This run uses the IHP SG13G2 PDK with a modified .lib file. The gates' delay, capacitance and power values were changed, so the results differ from those of the original IHP SG13G2. The other PDK files (.lef, .gds, wire RC) are unchanged.

File: src/rtl/cacheline_adapter.sv
// ============================================================================
// cacheline_adapter - converts full-line DFP requests into fixed-length bursts
// Rev 1.0
// ============================================================================
`default_nettype none

module cacheline_adapter #(
    parameter int ADDR_WIDTH = 32,
    parameter int LINE_BITS  = 256,
    parameter int BEAT_BITS  = 64
) (
    input  logic                  clk,
    input  logic                  rst,
    input  logic [ADDR_WIDTH-1:0] dfp_addr,
    input  logic                  dfp_read,
    input  logic                  dfp_write,
    input  logic [LINE_BITS-1:0]  dfp_wdata,
    output logic [LINE_BITS-1:0]  dfp_rdata,
    output logic                  dfp_resp,
    output logic [ADDR_WIDTH-1:0] bmem_addr,
    output logic                  bmem_read,
    output logic                  bmem_write,
    output logic [BEAT_BITS-1:0]  bmem_wdata,
    input  logic                  bmem_ready,
    input  logic [BEAT_BITS-1:0]  bmem_rdata,
    input  logic                  bmem_rvalid
);

    localparam int BEATS    = LINE_BITS / BEAT_BITS;
    localparam int CNT_W    = (BEATS > 1) ? $clog2(BEATS) : 1;
    localparam int OFF_BITS = $clog2(LINE_BITS / 8);
    localparam logic [ADDR_WIDTH-1:0] ADDR_MASK = ~ADDR_WIDTH'((1 << OFF_BITS) - 1);
    localparam logic [CNT_W-1:0]      LAST_BEAT = CNT_W'(BEATS - 1);

    typedef enum logic [2:0] {
        S_IDLE       = 3'd0,
        S_RD_REQ     = 3'd1,
        S_RD_COLLECT = 3'd2,
        S_WR_BURST   = 3'd3,
        S_RESP       = 3'd4
    } state_t;

    state_t                 state_q, state_d;
    logic [CNT_W-1:0]       cnt_q, cnt_d;
    logic [ADDR_WIDTH-1:0]  addr_q, addr_d;
    logic [LINE_BITS-1:0]   wline_q, wline_d;
    logic [LINE_BITS-1:0]   rline_q, rline_d;

    always_comb begin
        state_d = state_q;
        cnt_d   = cnt_q;
        addr_d  = addr_q;
        wline_d = wline_q;
        rline_d = rline_q;
        case (state_q)
            S_IDLE: begin
                // Read has priority when both requests are raised together.
                if (dfp_read) begin
                    addr_d  = dfp_addr & ADDR_MASK;
                    cnt_d   = '0;
                    state_d = S_RD_REQ;
                end else if (dfp_write) begin
                    addr_d  = dfp_addr & ADDR_MASK;
                    wline_d = dfp_wdata;
                    cnt_d   = '0;
                    state_d = S_WR_BURST;
                end
            end
            S_RD_REQ: begin
                if (bmem_ready) state_d = S_RD_COLLECT;
            end
            S_RD_COLLECT: begin
                if (bmem_rvalid) begin
                    rline_d[int'(cnt_q)*BEAT_BITS +: BEAT_BITS] = bmem_rdata;
                    if (cnt_q == LAST_BEAT) state_d = S_RESP;
                    else                    cnt_d   = cnt_q + 1'b1;
                end
            end
            S_WR_BURST: begin
                if (bmem_ready) begin
                    if (cnt_q == LAST_BEAT) state_d = S_RESP;
                    else                    cnt_d   = cnt_q + 1'b1;
                end
            end
            S_RESP: begin
                state_d = S_IDLE;
            end
            default: begin
                state_d = S_IDLE;
            end
        endcase
    end

    always_ff @(posedge clk or negedge rst) begin
        if (!rst) begin
            state_q <= S_IDLE;
            cnt_q   <= '0;
            addr_q  <= '0;
            wline_q <= '0;
            rline_q <= '0;
        end else begin
            state_q <= state_d;
            cnt_q   <= cnt_d;
            addr_q  <= addr_d;
            wline_q <= wline_d;
            rline_q <= rline_d;
        end
    end

    assign dfp_rdata  = rline_q;
    assign dfp_resp   = (state_q == S_RESP);
    assign bmem_addr  = addr_q;
    assign bmem_read  = (state_q == S_RD_REQ);
    assign bmem_write = (state_q == S_WR_BURST);
    assign bmem_wdata = wline_q[int'(cnt_q)*BEAT_BITS +: BEAT_BITS];

endmodule

`default_nettype wire

File: config.mk
export PLATFORM = ihp-sg13g2
export DESIGN_NAME = cacheline_adapter
export DESIGN_NICKNAME = d
export VERILOG_FILES = /design/src/rtl/cacheline_adapter.sv
export SDC_FILE = /design/constraint.sdc
export NUM_CORES = 1
export LEC_CHECK = 0
export CAP_MARGIN = 10
export CELL_PAD_IN_SITES_DETAIL_PLACEMENT = 1
export CELL_PAD_IN_SITES_GLOBAL_PLACEMENT = 1
export CORE_MARGIN = 30
export CORE_UTILIZATION = 40
export DETAILED_ROUTE_END_ITERATION = 10
export DONT_BUFFER_PORTS = 1
export LIB_FILES = /design/modified/sg13g2_stdcell_typ_1p20V_25C.lib
export PLACE_DENSITY_LB_ADDON = 0.05
export SLEW_MARGIN = 10
export SYNTH_ARGS = -nofsm -noshare
export SYNTH_HDL_FRONTEND = slang
export SYNTH_SLANG_ARGS = --single-unit
File: constraint.sdc
create_clock -name clk -period 3.5 [get_ports clk]
set_input_delay 0.35 -clock clk [delete_from_list [all_inputs] [get_ports clk]]
set_output_delay 0.35 -clock clk [all_outputs]
set_load 0.02 [all_outputs]
File: ihp-sg13g2_excerpts/config.mk
# Excerpt of ihp-sg13g2/config.mk
# The design's config.mk overrides what is set with ?=.
export DONT_USE_CELLS += \
sg13g2_lgcp_1 \
sg13g2_sighold \
sg13g2_slgcp_1 \
sg13g2_dfrbp_2
export CORE_MARGIN ?= 17.5
export PLACE_DENSITY ?= 0.65
export MIN_ROUTING_LAYER    ?= Metal2
export MAX_ROUTING_LAYER    ?= Metal5
File: ihp-sg13g2_excerpts/tech.lef
# Excerpt of ihp-sg13g2/lef/sg13g2_tech.lef
LAYER Metal2
  TYPE ROUTING ;
  DIRECTION VERTICAL ;
  PITCH 0.48 ;
  WIDTH 0.20 ;
END Metal2
LAYER Metal3
  TYPE ROUTING ;
  DIRECTION HORIZONTAL ;
  PITCH 0.42 ;
  WIDTH 0.20 ;
END Metal3
LAYER Metal4
  TYPE ROUTING ;
  DIRECTION VERTICAL ;
  PITCH 0.48 ;
  WIDTH 0.20 ;
END Metal4
LAYER Metal5
  TYPE ROUTING ;
  DIRECTION HORIZONTAL ;
  PITCH 0.42 ;
  WIDTH 0.20 ;
END Metal5
# Excerpt of ihp-sg13g2/lef/sg13g2_stdcell.lef
SITE CoreSite
  CLASS CORE ;
  SIZE 0.48 BY 3.78 ;
END CoreSite
File: ihp-sg13g2_excerpts/setRC.tcl
# Excerpt of ihp-sg13g2/setRC.tcl
# kohm/um and pF/um, for estimates until the routed wires are extracted.
set_layer_rc -layer Metal2 -resistance 2.53519E-03 -capacitance 1.69121E-04
set_layer_rc -layer Metal3 -resistance 1.54329E-03 -capacitance 1.82832E-04
set_layer_rc -layer Metal4 -resistance 6.31424E-04 -capacitance 1.66454E-04
set_layer_rc -layer Metal5 -resistance 6.84051E-04 -capacitance 8.57431E-05
set_wire_rc -signal -resistance 2.07259E-03 -capacitance 1.73072E-04
set_wire_rc -clock -resistance 2.48603E-03 -capacitance 1.44812E-04
File: ihp-sg13g2_excerpts/modified/cells.lib
/* Modified .lib (not the original IHP SG13G2 values) */
/* Excerpt of the modified library that the flow read. Cells: for some kinds of gate, the type with
   the most instances after synthesis of the first run. It also covers part of the worst setup path
   after synthesis of the first run. Delay tables are given for some arcs of that path, cut to the
   rows and columns near its slews and loads. Where several tables fit an arc's edges, the slowest
   sets its delay; tables that set no delay on this path are left out. The other tables are samples,
   cut to their first index points. Everything else is left out. */
/* /design/modified/sg13g2_stdcell_typ_1p20V_25C.lib (modified) */
library (sg13g2_stdcell_typ_1p20V_25C) {
  delay_model : table_lookup;
  capacitive_load_unit (1,pf);
  leakage_power_unit : "1pW";
  time_unit : "1ns";
  voltage_unit : "1V";
  nom_voltage : 1.2;
  power_lut_template (POWER_7x7ds1) {
    variable_1 : input_transition_time;
    variable_2 : total_output_net_capacitance;
  }
  lu_table_template (TIMING_DELAY_7x7ds1) {
    variable_1 : input_net_transition;
    variable_2 : total_output_net_capacitance;
  }
  power_lut_template (passive_POWER_7x1ds1) {
    variable_1 : input_transition_time;
  }
  cell (sg13g2_a221oi_1) {
    area : 14.5152;
    cell_leakage_power : 228.891;
    pin (Y) {
      direction : "output";
      function : "!((A1*A2)+(B1*B2)+C1)";
      timing () {
        related_pin : "A1";
        timing_sense : negative_unate;
        timing_type : combinational;
        cell_rise (TIMING_DELAY_7x7ds1) {
          index_1 ("0.0186, 0.0966, 0.174");
          index_2 ("0.001, 0.0234, 0.039");
          values ( \
            "0.103586, 0.298129, 0.431573", \
            "0.131083, 0.327666, 0.461442", \
            "0.150167, 0.34993, 0.48399" \
          );
        }
      }
    }
    pin (A1) {
      direction : "input";
      capacitance : 0.00240291;
    }
    pin (A2) {
      direction : "input";
      capacitance : 0.002432;
    }
    pin (B1) {
      direction : "input";
      capacitance : 0.00236887;
    }
    pin (B2) {
      direction : "input";
      capacitance : 0.00244668;
    }
    pin (C1) {
      direction : "input";
      capacitance : 0.00231328;
    }
  }
  cell (sg13g2_and3_1) {
    area : 12.7008;
    cell_leakage_power : 165.728;
    pin (X) {
      direction : "output";
      function : "(A*B*C)";
      timing () {
        related_pin : "A";
        timing_sense : positive_unate;
        timing_type : combinational;
        cell_rise (TIMING_DELAY_7x7ds1) {
          index_1 ("0.0186, 0.0966");
          index_2 ("0.001, 0.0234, 0.039");
          values ( \
            "0.129457, 0.238332, 0.301638", \
            "0.175248, 0.284858, 0.348579" \
          );
        }
      }
    }
    pin (A) {
      direction : "input";
      capacitance : 0.00243429;
    }
    pin (B) {
      direction : "input";
      capacitance : 0.00241383;
    }
    pin (C) {
      direction : "input";
      capacitance : 0.00242158;
    }
  }
  cell (sg13g2_buf_2) {
    area : 9.072;
    pin (X) {
      direction : "output";
      function : "A";
      timing () {
        related_pin : "A";
        timing_sense : positive_unate;
        timing_type : combinational;
        cell_rise (TIMING_DELAY_7x7ds1) {
          index_1 ("0.0186, 0.0966, 0.174");
          index_2 ("0.001, 0.0468, 0.078");
          values ( \
            "0.0549469, 0.123678, 0.166568", \
            "0.0916382, 0.161429, 0.204271", \
            "0.115378, 0.18662, 0.229529" \
          );
        }
      }
    }
    pin (A) {
      direction : "input";
      capacitance : 0.00227876;
    }
  }
  cell (sg13g2_buf_4) {
    area : 14.5152;
    cell_leakage_power : 404.825;
    pin (X) {
      direction : "output";
      function : "A";
      timing () {
        related_pin : "A";
        timing_sense : positive_unate;
        timing_type : combinational;
        cell_rise (TIMING_DELAY_7x7ds1) {
          index_1 ("0.0186, 0.0966, 0.174");
          index_2 ("0.001, 0.0936");
          values ( \
            "0.0694454, 0.143543", \
            "0.110311, 0.185567", \
            "0.139228, 0.216907" \
          );
        }
      }
      internal_power () {
        related_pin : "A";
        rise_power (POWER_7x7ds1) {
          index_1 ("0.0186, 0.0966, 0.174");
          index_2 ("0.001, 0.0936, 0.156");
          values ( \
            "0.0181179, 0.0199066, 0.020049", \
            "0.0178525, 0.0190999, 0.0194082", \
            "0.0181312, 0.0188448, 0.0190365" \
          );
        }
      }
    }
    pin (A) {
      direction : "input";
      capacitance : 0.00322087;
    }
  }
  cell (sg13g2_dfrbpq_1) {
    area : 48.9888;
    cell_leakage_power : 581.988;
    pin (Q) {
      direction : "output";
      function : "IQ";
      timing () {
        related_pin : "CLK";
        timing_sense : non_unate;
        timing_type : rising_edge;
        cell_rise (TIMING_DELAY_7x7ds1) {
          index_1 ("0.0186, 0.0966");
          index_2 ("0.001, 0.0234");
          values ( \
            "0.217274, 0.307963", \
            "0.269497, 0.360986" \
          );
        }
      }
    }
    pin (CLK) {
      direction : "input";
      capacitance : 0.00240962;
      internal_power () {
        rise_power (passive_POWER_7x1ds1) {
          index_1 ("0.0186, 0.0966");
          values ( \
            "0.00916884, 0.00884821" \
          );
        }
      }
    }
    pin (D) {
      direction : "input";
      capacitance : 0.00123507;
    }
    pin (RESET_B) {
      direction : "input";
      capacitance : 0.00442539;
    }
    ff (IQ,IQN) {
      clear : "RESET_B'";
      clocked_on : "CLK";
      next_state : "D";
    }
  }
  cell (sg13g2_inv_1) {
    area : 5.4432;
    cell_leakage_power : 81.2741;
    pin (Y) {
      direction : "output";
      function : "!(A)";
      timing () {
        related_pin : "A";
        timing_sense : negative_unate;
        timing_type : combinational;
        cell_rise (TIMING_DELAY_7x7ds1) {
          index_1 ("0.0186, 0.0966, 0.174");
          index_2 ("0.001, 0.0234");
          values ( \
            "0.0166574, 0.0687665", \
            "0.0322651, 0.103177", \
            "0.040062, 0.130434" \
          );
        }
      }
    }
    pin (A) {
      direction : "input";
      capacitance : 0.00217926;
    }
  }
  cell (sg13g2_mux2_1) {
    area : 18.144;
    cell_leakage_power : 253.729;
    pin (X) {
      direction : "output";
      function : "(!S*A0)+(S*A1)";
      internal_power () {
        related_pin : "S";
        rise_power (POWER_7x7ds1) {
          index_1 ("0.0186, 0.0966, 0.174");
          index_2 ("0.001, 0.0234");
          values ( \
            "0.0107106, 0.0111597", \
            "0.0106028, 0.0110291", \
            "0.010566, 0.0109088" \
          );
        }
      }
    }
    pin (A0) {
      direction : "input";
      capacitance : 0.00205761;
    }
    pin (A1) {
      direction : "input";
      capacitance : 0.00213461;
    }
    pin (S) {
      direction : "input";
      capacitance : 0.00373723;
    }
  }
  cell (sg13g2_mux4_1) {
    area : 38.1024;
    pin (X) {
      direction : "output";
      function : "(A0*(!S0*!S1))+(A1*(S0*!S1))+(A2*(!S0*S1))+(A3*(S0*S1))";
      timing () {
        related_pin : "S0";
        timing_sense : negative_unate;
        timing_type : combinational;
        when : "(A2 * !A3 * S1)";
        cell_fall (TIMING_DELAY_7x7ds1) {
          index_1 ("0.0966, 0.174");
          index_2 ("0.001, 0.0234");
          values ( \
            "0.335232, 0.45078", \
            "0.37135, 0.486772" \
          );
        }
      }
    }
    pin (A0) {
      direction : "input";
      capacitance : 0.00205898;
    }
    pin (A1) {
      direction : "input";
      capacitance : 0.00204221;
    }
    pin (A2) {
      direction : "input";
      capacitance : 0.00205798;
    }
    pin (A3) {
      direction : "input";
      capacitance : 0.00210368;
    }
    pin (S0) {
      direction : "input";
      capacitance : 0.0061041;
    }
    pin (S1) {
      direction : "input";
      capacitance : 0.00371336;
    }
  }
  cell (sg13g2_nand3b_1) {
    area : 12.7008;
    cell_leakage_power : 226;
    pin (Y) {
      direction : "output";
      function : "!(!A_N*B*C)";
      timing () {
        related_pin : "A_N";
        timing_sense : positive_unate;
        timing_type : combinational;
        cell_rise (TIMING_DELAY_7x7ds1) {
          index_1 ("0.0186, 0.0966, 0.174");
          index_2 ("0.001, 0.0234, 0.039");
          values ( \
            "0.0658895, 0.1434, 0.195398", \
            "0.106016, 0.184286, 0.23646", \
            "0.1315, 0.2103, 0.262543" \
          );
        }
      }
    }
    pin (A_N) {
      direction : "input";
      capacitance : 0.00175582;
    }
    pin (B) {
      direction : "input";
      capacitance : 0.00234874;
    }
    pin (C) {
      direction : "input";
      capacitance : 0.00236197;
    }
  }
  cell (sg13g2_nor4_1) {
    area : 10.8864;
    cell_leakage_power : 134.678;
    pin (Y) {
      direction : "output";
      function : "!(A+B+C+D)";
      timing () {
        related_pin : "A";
        timing_sense : negative_unate;
        timing_type : combinational;
        cell_rise (TIMING_DELAY_7x7ds1) {
          index_1 ("0.0186, 0.0966, 0.174");
          index_2 ("0.001, 0.0234, 0.039");
          values ( \
            "0.0892199, 0.294604, 0.435797", \
            "0.108694, 0.314678, 0.456229", \
            "0.121669, 0.329546, 0.471377" \
          );
        }
      }
    }
    pin (A) {
      direction : "input";
      capacitance : 0.00232966;
    }
    pin (B) {
      direction : "input";
      capacitance : 0.00234234;
    }
    pin (C) {
      direction : "input";
      capacitance : 0.00231842;
    }
    pin (D) {
      direction : "input";
      capacitance : 0.00220942;
    }
  }
  cell (sg13g2_o21ai_1) {
    area : 9.072;
    cell_leakage_power : 192.493;
    pin (Y) {
      direction : "output";
      function : "!((A1+A2)*B1)";
      timing () {
        related_pin : "A1";
        timing_sense : negative_unate;
        timing_type : combinational;
        cell_rise (TIMING_DELAY_7x7ds1) {
          index_1 ("0.0186, 0.0966, 0.174");
          index_2 ("0.001, 0.0234, 0.039");
          values ( \
            "0.0554784, 0.18561, 0.274717", \
            "0.0791391, 0.212507, 0.301848", \
            "0.0945237, 0.235525, 0.325193" \
          );
        }
      }
    }
    pin (A1) {
      direction : "input";
      capacitance : 0.00286582;
    }
    pin (A2) {
      direction : "input";
      capacitance : 0.00283951;
    }
    pin (B1) {
      direction : "input";
      capacitance : 0.00272819;
    }
  }
  cell (sg13g2_or4_1) {
    area : 14.5152;
    cell_leakage_power : 165.065;
    pin (X) {
      direction : "output";
      function : "(A+B+C+D)";
      timing () {
        related_pin : "A";
        timing_sense : positive_unate;
        timing_type : combinational;
        cell_rise (TIMING_DELAY_7x7ds1) {
          index_1 ("0.0186, 0.0966");
          index_2 ("0.001, 0.0234");
          values ( \
            "0.078358, 0.159142", \
            "0.128331, 0.208937" \
          );
        }
      }
    }
    pin (A) {
      direction : "input";
      capacitance : 0.00261373;
    }
    pin (B) {
      direction : "input";
      capacitance : 0.00252212;
    }
    pin (C) {
      direction : "input";
      capacitance : 0.00248903;
    }
    pin (D) {
      direction : "input";
      capacitance : 0.00240611;
    }
  }
  cell (sg13g2_tielo) {
    area : 7.2576;
    cell_leakage_power : 69.9961;
    pin (L_LO) {
      direction : "output";
      function : "0";
    }
  }
}
The following results are with the modified .lib, not the original.
Yosys cells after proc, flatten, opt, wreduce, memory -nomap -nowiden
Index checks and enable logic that the tools add are counted.

$add $sub $neg: 2. Equal/unequal tests: 9. Shift-type cells: 3. Mux-type cells: 16. Bitwise logic cells: 1. Reduce and logical (&&, ||, !) cells: 8.

Operators by type and width (count): bitwise mux 256 bit (1); variable shift 64 x 33 -> 256 bit, first input constant (1); variable part select 256 x 9 -> 64 bit (1); variable part select 64 x 33 -> 256 bit (1); 2-to-1 mux 32 bit (2); negation 8 -> 33 bit (1); 2-to-1 mux 3 bit (6); case mux 3 bit (4 select lines) (1); 2-to-1 mux 2 bit (5); AND reduction 4 bit (2); equality test 3 x 2 -> 1 bit, second input constant (2); case mux 2 bit (3 select lines) (1); != test 2 x 1 -> 1 bit, second input constant (2); AND reduction 2 bit (2); equality test 3 x 1 -> 1 bit, second input constant (1); equality test 3 bit, second input constant (1); logical NOT 3 bit (1); != test 3 bit, second input constant (1); AND reduction 3 bit (1); nonzero test 3 bit (1); adder 2 x 1 -> 2 bit, second input constant (1); equality test 2 bit, second input constant (1); != test 2 bit, second input constant (1); nonzero test 2 bit (1); NOT 1 bit (1).

Flip-flop bits (word level): 549. Input port bits: 358. Output and inout bits: 355. Logic and storage cells: 44.

Logic depth before layout (Yosys ltp)
Gate-level depths: netlist of the first run.

Depth after elaboration: 4. Depth in mapped cells: 7. Mapped depth without buffers: 3.

Least setup slack after synthesis of the first run
No wires, ideal clock.

Path kind: reg2out. Start point: register cnt_q[0]. End point: output port bmem_wdata[36]. Arrival: 1.068 ns. Data required time: 3.150 ns. Path slack: 2.082 ns. Cell stages (with the launch flop): 5. Path buffers: 3. Cells stage by stage: dfrbpq_1 -> buf_2 -> buf_4 -> buf_2 -> mux4_1.

Longest elaborated chain between the ends: 1.

Ends and longest elaborated chain: start, declared (RTL line 44) `logic [CNT_W-1:0] cnt_q, cnt_d;`; start signal, assigned (RTL line 103) `cnt_q <= cnt_d;`; variable part select 256 x 9 -> 64 bit (RTL line 115) `assign bmem_wdata = wline_q[int'(cnt_q)*BEAT_BITS +: BEAT_BITS];`; end, declared (RTL line 23) `output logic [BEAT_BITS-1:0] bmem_wdata,`.

No other way between the ends.

Worst setup path in the final report of the first run
Start point: register cnt_q[0]. End point: output port bmem_wdata[55].

Same word-level chain as after synthesis.

Cells and area after synthesis of the first run, for the excerpt's cell types
Instances and area: dfrbpq_1 (count 544, total area 26649.9 um^2); mux2_1 (count 540, total area 9797.8 um^2); mux4_1 (count 64, total area 2438.6 um^2); buf_4 (count 32, total area 464.5 um^2); buf_2 (count 7, total area 63.5 um^2); inv_1 (count 5, total area 27.2 um^2); nor4_1 (count 3, total area 32.7 um^2); o21ai_1 (count 3, total area 27.2 um^2); a221oi_1 (count 2, total area 29.0 um^2); and3_1 (count 2, total area 25.4 um^2); or4_1 (count 1, total area 14.5 um^2); nand3b_1 (count 1, total area 12.7 um^2); tielo (count 1, total area 7.3 um^2); other types (14) (count 62, total area 1057.8 um^2); all cells (count 1267, total area 40648.0 um^2).

Slew, load and delay along the worst setup path after synthesis of the first run
No wires, ideal clock.

Path kind: reg2out. Clock arrival at the launching flip-flop: 0.0000 ns.

Arc by arc: dfrbpq_1 (timing arc CLK to Q, edge in and out rise to rise, input slew 0.0000 ns, fanout 1, load capacitance 0.0023 pF, cell delay 0.2101 ns, output arrival 0.2101 ns); buf_2 (timing arc A to X, edge in and out rise to rise, input slew 0.0309 ns, fanout 7, load capacitance 0.0165 pF, cell delay 0.0840 ns, output arrival 0.2942 ns); buf_4 (timing arc A to X, edge in and out rise to rise, input slew 0.0446 ns, fanout 10, load capacitance 0.0579 pF, cell delay 0.1288 ns, output arrival 0.4230 ns); buf_2 (timing arc A to X, edge in and out rise to rise, input slew 0.0722 ns, fanout 10, load capacitance 0.0728 pF, cell delay 0.1852 ns, output arrival 0.6082 ns); mux4_1 (timing arc S0 to X, edge in and out rise to fall, input slew 0.1535 ns, fanout 1, load capacitance 0.0200 pF, cell delay 0.4597 ns, output arrival 1.0679 ns).

Arrival: 1.0679 ns. Data required time: 3.1500 ns. Path slack: 2.0821 ns.

The following results are with the modified .lib, not the original.
==> results of run 1 <==
kinds of logic after synthesis:
family	after synthesis	share of synthesized area (%)
AOI/OAI and AO/OA	7	0.183
buffers and inverters	89	3.58
DFF	544	65.6
muxes	604	30.1
other	1	0.0179
and+or+nand+nor	22	0.558
per-stage QoR:
| stage | cell area [um^2] | power (uW) |
|---|---|---|
| 2_1_floorplan | 40700 | 16400 |
| 3_3_place_gp | 40100 | 18000 |
| 3_5_place_dp | 40100 | 18100 |
| 4_1_cts | 44500 | 23900 |
| 5_1_grt | 44500 | 24700 |
| 6_report | 44500 | 23700 |
cell type report:
| cell class | count | area share (%) |
|---|---|---|
| multi-input combinational | 633 | 28.2 |
| sequential | 544 | 59.9 |
| clock buffer | 97 | 9.89 |
| inverter | 5 | 0.0612 |
| tie | 5 | 0.0816 |
| timing repair buffer | 112 | 1.86 |
report_power, final:
part           internal [uW]  switching (uW)
clock                   4060            1760
sequential             10500            2380
combinational           3220            1770
total                  17800            5910
layout by cell type (no fill, tap or decap):
cell / instances
tielo: 5
a21oi_1: 2
buf_2: 7
nand3b_1: 1
nor4_1: 3
nand2_1: 1
buf_1: 105
mux4_1: 64
nor2_1: 3
o21ai_1: 3
a221oi_1: 2
and4_1: 1
nand2b_1: 1
dfrbpq_1: 544
and2_1: 1
inv_1: 5
buf_16: 97
or4_1: 1
mux2_1: 540
nor3_2: 1
and3_1: 2
nor2b_1: 2
nand3_1: 1
nor3_1: 3
or2_1: 1
worst paths after layout:
path	start	endpoint	slack [ns]
max	cnt_q[0]	bmem_wdata[55]	0.89
min	dfp_read	state_q[1]	0.20
max reg2reg	cnt_q[0]	dfp_rdata[112]	1.22
min reg2reg	wline_q[229]	wline_q[229]	0.44
max in group asynchronous	rst	dfp_rdata[197]	2.60
min in group asynchronous	rst	bmem_addr[11]	0.25
metal layers:
layer	vias to the layer above	part of all wire [%]	global-route usage (%)
Metal1	5388	-	-
Metal2	5621	50	20.0
Metal3	56	49	15.9
Metal4	0	0.90	0
Metal5	-	0	0
state kept, by name, summed over array words and instances, names as in the netlist:
signal / flops
wline_q: 256
dfp_rdata: 256
bmem_addr: 27
state_q: 3
cnt_q: 2
critical path, delay by kind of cell (launching register included):
kind                   cells  cell delay, ns
muxes                      1            0.59
DFF                        1            0.33
buffers and inverters      3            1.02
==> impl_results.md, run 1 <==
- Outcome: complete, but fails checks
- Violated checks: max-fanout violations
- Pwr Density: 533 nW/um^2
- Post-synth top cells: 544 x dfrbpq_1, 540 x mux2_1, 64 x mux4_1
- Clock Sinks: 544
- Vias: 11.1k
- Initial Util: 40.2%
- Max-fanout violation count: 1
- Num CTS Buffers: 85
- Synth Flop Type: dfrbpq_1
- WL Metal2: 50.1 mm
- Crit. End Element: primary output
- Setup Fix Bufs, Post-CTS: 0
- Worst hold slack: 0.196 ns
- Synth Cell Area: 40600 um^2
- Critical path arrival: 2.26 ns
- Worst-path cell chain: buf_1, buf_1, buf_1, mux4_1
- Vias in the first global route: 12.6k
- GRT Util Overall: 8.88%
- Synth area leaders: dfrbpq_1 66%, mux2_1 24%, mux4_1 6.0%
- CP max FO: 8
- Leak pwr: 4.60 uW
- Gr ovfl total: 0
- Initial antenna violation count: 0
- Reg2Reg Depth: 6
- Iter 0 DRT Violations: 497
- Post-layout util: 44.0%
- Wirelength per Cell: 72.3 um
- Register Area: 26600 um^2
- Chip width: 379 um
- Cell with the most instances after synthesis: dfrbpq_1
- Most common cell on crit path: buf_1
- Final Hold Vio Count: 0
- Peak Freq: 383 MHz
- Metal3 wire length: 49.9 mm
- Vias per std cell: 7.93
- Crit share post-route: 74.6%
- Metal4 wire len: 909 um
- Critical path's largest stage delay: 0.59 ns
- Ant. Diodes: 0
- ANT nets after route: 0
- Fillers: 5684
- Final setup TNS: 0 ns
- Yosys cell types: 27
- Dpl cells: 1299
- Routed Wire Length: 101 mm
- RSZ-0062 raised after global routing: no
- Post-Route Skew: 0.0139 ns
- Rel. slew slack: 67.3%
- Synth top area share: 65.6%
- CTS tree: built
- DRC Markers: 0
- Register area share after synthesis: 65.6%
- Worst slew pin tran: 0.820 ns
- Synth Warn #: 1
- WS Path Type: register to primary output
- Nets: 1744
- Hold Path Depth: 3
- Seq cells post-synth: 544
- Worst skew pair latency: 0.32 ns
- Multi-input gate area: 12500 um^2
- IO Pins: 713
- Cts hold-fix bufs: 0
- Largest net degree at the start of global routing: 545
- Final Worst Setup Slack: 0.887 ns
- Well Taps: 0
- Setup-failing EPs final: 0
- Max Slew Vio Count: 0
- Clock root buffer: buf_16
- Clock transition at path regs: 0.02 ns
- First-pass GRT wire length: 133 mm
- IO Port Bufs: 0
- Die area: 143000 um^2
- Leading area contributor after synthesis: dfrbpq_1
- H-tree depth: 4
- Post-CTS sizing: 0
- Non-filler cells, final: 1396
- Area Growth Syn to Fin: 9.42%
- Max_cap viols: 0
- Final GP Congestion: 0.626
- CP required: 3.15 ns
- Synth Instances: 1267
- CTS max path bufs: 3
- Tmin final: 2.61 ns
- DR pass1 iterations: 4
- Die Height: 379 um
- Placed wire-length estimate: 79.6 mm
- # rows: 84
- Share of post-route cells with drive strength above 1: 7.52%
- Worst IR Drop VDD: 0.00273 V
- Area of the core: 101000 um^2
- Crit-path slowest cell: mux4_1
- Hold Path Class: primary input to register
- Startpoint Class: register
- Setup WS pre-CTS: 1.16 ns
- Syn Area/Cell: 32.1 um^2
Note: power is estimated with default switching activity, not from simulation.
==> inputs of run 2 (changes only) <==
ABC_AREA = 1   (was not set)
clock period = 2.3 ns   (was 3.5 ns; I/O delays follow)
The following results are with the modified .lib, not the original.
==> impl_results.md, run 2 <==
- Outcome: complete, but fails checks
- Violated checks: max-fanout violations
- Synth Cell Area: 45600 um^2
- Final setup TNS: 0 ns
- Setup Fix Bufs, Post-CTS: 0
- CP max FO: 8
- CP required: 2.07 ns
- ANT nets after route: 0
- Syn Area/Cell: 19.1 um^2
- Die area: 158000 um^2
- Worst slew pin tran: 1.27 ns
- Synth top area share: 58.4%
- Clock transition at path regs: 0.02 ns
- Synth Warn #: 1
- Yosys cell types: 20
- CTS tree: built
- Share of post-route cells with drive strength above 1: 16.0%
- Tmin final: 2.04 ns
- Placed cell area: 43100 um^2
- Max_cap viols: 0
- Fin area: 51600 um^2
- Nets: 3164
- Vias per std cell: 6.25
- Num CTS Buffers: 85
- Area of the core: 114000 um^2
- Critical path arrival: 1.81 ns
- Routed Wire Length: 119 mm
- Pwr Density: 686 nW/um^2
- Die Height: 398 um
- CTS max path bufs: 3
- Critical path's largest stage delay: 0.31 ns
- Register area share after synthesis: 58.4%
- Wirelength per Cell: 42.4 um
- Critical path depth in cells: 7
- Family with the most delay on the worst path: buffers and inverters
- Vias: 17.6k
- Ant. Diodes: 0
- Placed wire-length estimate: 92.5 mm
- Largest net degree at the start of global routing: 545
- RSZ-0062 raised after global routing: no
- Hold Path Class: primary input to register
- GRT Util Overall: 9.57%
- Leading area contributor after synthesis: dfrbpq_1
- Crit. End Element: primary output
- Clock Sinks: 544
- IO Pins: 713
- Crit-path slowest cell: dfrbpq_1
- Most frequent cells in the layout: 544 x dfrbpq_1, 458 x nor2_1, 362 x inv_1, 322 x a21oi_1, 244 x dlygate4sd3_1
- Gr ovfl total: 0
- Multi-input gate area: 12600 um^2
- First-pass GRT wire length: 167 mm
- Area Growth Syn to Fin: 13.0%
- Initial Util: 40.2%
- DRC Markers: 0
- Synth Flop Type: dfrbpq_1
- Peak Freq: 490 MHz
- Reg2Reg Depth: 9
- Crit share post-route: 88.7%
- Setup-failing EPs final: 0
- Synth Instances: 2389
- Synth area leaders: dfrbpq_1 58%, nor2_1 7.3%, a21oi_2 7.0%
- Most common cell on crit path: buf_1
- Worst IR Drop VDD: 0.0116 V
- Max Slew Vio Count: 0
- WS Path Type: register to primary output
- Chip width: 398 um
- Worst skew pair latency: 0.32 ns
- Worst-path cell chain: inv_1, nor2_1, buf_1, buf_2, buf_1, a22oi_1, nand2_1
- Most common cell after layout, fill and taps aside: dfrbpq_1
- Post-synth top cells: 544 x dfrbpq_1, 459 x nor2_1, 362 x inv_1
- Startpoint Class: register
- Final GP Congestion: 0.613
- Post-Route Skew: 0.0102 ns
- DR pass1 iterations: 4
- Seq cells post-synth: 544
- Non-filler cells, final: 2816
- Vias in the first global route: 19.3k
- Cell with the most instances after synthesis: dfrbpq_1
- IO Port Bufs: 0
- Buf+Inv Stages, Crit Path: 4
- Iter 0 DRT Violations: 750
- Rel. slew slack: 49.4%
- H-tree depth: 4
- Fillers: 7270
- Initial antenna violation count: 1
- Clock root buffer: buf_16
- Register Area: 26600 um^2
- Well Taps: 0
- Final Hold Vio Count: 0
- Leak pwr: 4.91 uW
- Hold Path Depth: 2
- # rows: 89
- Dpl cells: 2474
- Max-fanout violation count: 2
==> run 2: path summary, 6_finish.rpt <==
kind	start	endpoint	slack (ns)
hold reg to reg	wline_q[175]	wline_q[175]	0.36
max in group asynchronous	rst	dfp_rdata[177]	0.79
hold / removal	dfp_wdata[43]	wline_q[43]	0.05
setup reg to reg	state_q[0]	wline_q[18]	0.62
min in group asynchronous	rst	wline_q[181]	0.08
setup / recovery	cnt_q[1]	bmem_wdata[34]	0.26
==> run 2: metrics by stage <==
| step | hold slack (ns) | setup slack, ns | power (uW) | util [%] |
|---|---|---|---|---|
| final | 0.0462 | 0.259 | 35400 | 45.4 |
| after global routing | 0.00177 | 0.000622 | 37200 | 45.4 |
| after CTS | 0.000291 | 0.0817 | 35600 | 45.3 |
| after detailed placement | 0.339 | 0.441 | 26300 | 38.0 |
| after global placement | 0.338 | 0.492 | 26100 | 38.0 |
| after floorplan | 0.333 | 1.23 | 23800 | - |
==> run 2: cell families (layout without fill, tap and decap cells) <==
| kind of cell | Yosys count | count (layout) | synth area share, % |
|---|---|---|---|
| compound gates | 669 | 669 | 16.4 |
| buf+inv | 530 | 953 | 13.9 |
| flops | 544 | 544 | 58.4 |
| other cells | 1 | 5 | 0.0159 |
| simple gates | 645 | 645 | 11.3 |
==> run 2: metal layers <==
metal / vias up / part of all wire (%) / wire length, um / GRT usage, %
Metal4: 2 / 0.87 / 1030 / 0.0105
Metal2: 8533 / 51 / 61200 / 22.3
Metal1: 8934 / - / - / -
Metal5: - / 0.012 / 14 / 0
Metal3: 144 / 48 / 57200 / 16.5
==> run 2: final cells by class <==
type                            instances  area share, %
Clock buffer                           97           8.53
Inverter                              364           3.85
Timing Repair Buffer                  492           11.3
Tie cell                                5         0.0704
Multi-Input combinational cell       1314           24.5
Sequential cell                       544           51.7
==> run 2: repair_timing <==
action / 4_1_cts / 5_1_grt
setup endpoints to repair: 0 / 14
hold buffers: 238 / 6
hold endpoints to repair: 261 / 6
gates resized for setup: 0 / 1
==> run 2: report_power, final <==
part | switching [uW] | internal [uW] | total (uW)
registers | 3820 | 15900 | 19700
clock network | 2730 | 6180 | 8910
logic | 4320 | 2400 | 6720
==> inputs of run 3 (changes only) <==
REMOVE_ABC_BUFFERS = 1   (was not set)
SLEW_MARGIN = 20   (was 10)
The following results are with the modified .lib, not the original.
==> impl_results.md, run 3 (synthesis results as in run 2) <==
- R2R Path Start: cnt_q[0]
- Initial antenna violation count: 0
- Outcome: complete, but fails checks
- Final GP Congestion: 0.616
- Setup WS pre-CTS: 0.468 ns
- Nets: 3192
- Startpoint Class: register
- Iter 0 DRT Violations: 921
- Metal4 wire len: 1.25 mm
- Violated checks: max-fanout violations
- Critical path arrival: 1.81 ns
- Dpl cells: 2471
- # rows: 89
- Tmin final: 2.04 ns
- Wirelength per Cell: 42.7 um
- ANT nets after route: 0
- Gr ovfl total: 0
- Clk network pwr share: 25.2%
- Setup-failing EPs final: 0
- DR top layer: Metal4
- Die Height: 398 um
- First-pass GRT wire length: 169 mm
- Largest net degree at the start of global routing: 545
- Crit. End Element: primary output
- Worst skew pair latency: 0.33 ns
- Chip width: 398 um
- Initial Util: 40.2%
- Share of post-route cells with drive strength above 1: 16.0%
- Routed Wire Length: 121 mm
- Max_cap viols: 0
- Vias in the first global route: 19.4k
- Reg power frac: 55.7%
- Area Growth Syn to Fin: 14.1%
- Crit path from: cnt_q[0]
- Peak Freq: 490 MHz
- Reg2Reg Depth: 6
- IO Pins: 713
- CP required: 2.07 ns
- WL Metal2: 62.6 mm
- Setup Fix Bufs, Post-CTS: 0
- Worst IR Drop VDD: 0.0102 V
- Placed cell area: 43100 um^2
- Worst slew pin tran: 1.76 ns
- Rel. slew slack: 29.7%
- Most common cell after layout, fill and taps aside: dfrbpq_1
- Die area: 158000 um^2
- Fin area: 52100 um^2
- CTS tree: built
- Sw power: 10900 uW
- Most frequent cells in the layout: 544 x dfrbpq_1, 457 x nor2_1, 362 x inv_1, 322 x a21oi_1, 275 x dlygate4sd3_1
- Final Hold Vio Count: 0
- Num CTS Buffers: 85
- GRT Util Overall: 9.65%
- Well Taps: 0
- CP max FO: 8
- IO Port Bufs: 0
- Area of the core: 114000 um^2
- Max Slew Vio Count: 0
- Crit share post-route: 88.7%
- Worst reg2reg endpoint: dfp_rdata[115]
- Vias: 17.8k
- Pwr Density: 681 nW/um^2
- Clock transition at path regs: 0.02 ns
- Hold Path Class: primary input to register
- DRC Markers: 0
- Vias per std cell: 6.24
- Non-filler cells, final: 2844
- Setup slack, reg-to-reg: 0.63 ns
- H-tree depth: 4
- Max-fanout violation count: 2
- Post-Route Skew: 0.0299 ns
- Leak pwr: 4.87 uW
- P_int: 24500 uW
- Final Worst Setup Slack: 0.261 ns
- Post-layout util: 45.9%
- Worst setup path endpoint: bmem_wdata[57]
- Clock root buffer: buf_16
- Sw frac: 30.8%
- Placed wire-length estimate: 92.6 mm
- Worst hold slack: 0.0589 ns
- Metal3 wire length: 57.6 mm
- DR pass1 iterations: 7
- Clock Sinks: 544
- WS Path Type: register to primary output
- Comb power frac: 19.1%
- Ant. Diodes: 0
- CTS max path bufs: 3
## run 3: cell count changes in the layout (fill, tap and decap cells not counted)
cell / before / now
nor2_1: 458 / 457
buf_1: 225 / 219
dlygate4sd3_1: 244 / 275
buf_16: 97 / 98
buf_2: 22 / 25
nor2_2: 102 / 103
buf_8: 1 / 0
## run 3: timing repair
| action | CTS | global route |
|---|---|---|
| gates resized for setup | 0 | 3 |
| hold endpoints to repair | 268 | 54 |
| endpoints found under the setup margin | 0 | 123 |
| hold buffers | 235 | 40 |
## run 3: area by class of cell
cell class | instances | area, um^2
Sequential cell | 544 | 26600
Multi-Input combinational cell | 1314 | 12700
Inverter | 364 | 1980
Tie cell | 5 | 36.3
Timing Repair Buffer | 520 | 6350
Clock buffer | 97 | 4400
Fill cell | 7280 | 61400
## run 3: power groups by stage
stage | sequential, uW | clock, uW | combinational [uW]
final | 19800 | 8930 | 6770
after global placement | 19900 | 0 | 6250
after floorplan | 18400 | 0 | 4690
after CTS | 19900 | 9070 | 6740
after global routing | 20200 | 9390 | 7740
after detailed placement | 19900 | 0 | 6440
## run 3: worst min path at each step
stage / depth (start not counted) / to / slack [ns] / startpoint
after floorplan: 2 / wline_q[100] / 0.33 / wline_q[100]
final: 2 / wline_q[252] / 0.06 / dfp_wdata[252]
after global placement: 2 / wline_q[123] / 0.34 / dfp_wdata[123]
after detailed placement: 2 / wline_q[131] / 0.34 / dfp_wdata[131]
after global routing: 2 / dfp_rdata[197] / 0.002 / bmem_rdata[5]
after CTS: 2 / wline_q[178] / 0.0002 / dfp_wdata[178]
## run 3: stage by stage
step	power (uW)	TNS, ns
after floorplan	23100	-1365.70
after global placement	26100	0
after detailed placement	26400	0
after CTS	35700	0
after global routing	37300	-0.0106
final	35500	0
## run 3: layer usage
metal | global-route usage, % | vias up
Metal3 | 16.7 | 136
Metal2 | 22.4 | 8624
Metal1 | - | 8998
Metal4 | 0.0210 | 0
Metal5 | 0 | -
## run 3: critical path, stage by stage, from the launching register on
cell	delay [ns]
dfrbpq_1	0.35
inv_1	0.11
nor2_1	0.14
buf_2	0.18
buf_1	0.20
buf_1	0.23
a22oi_1	0.09
nand2_1	0.18
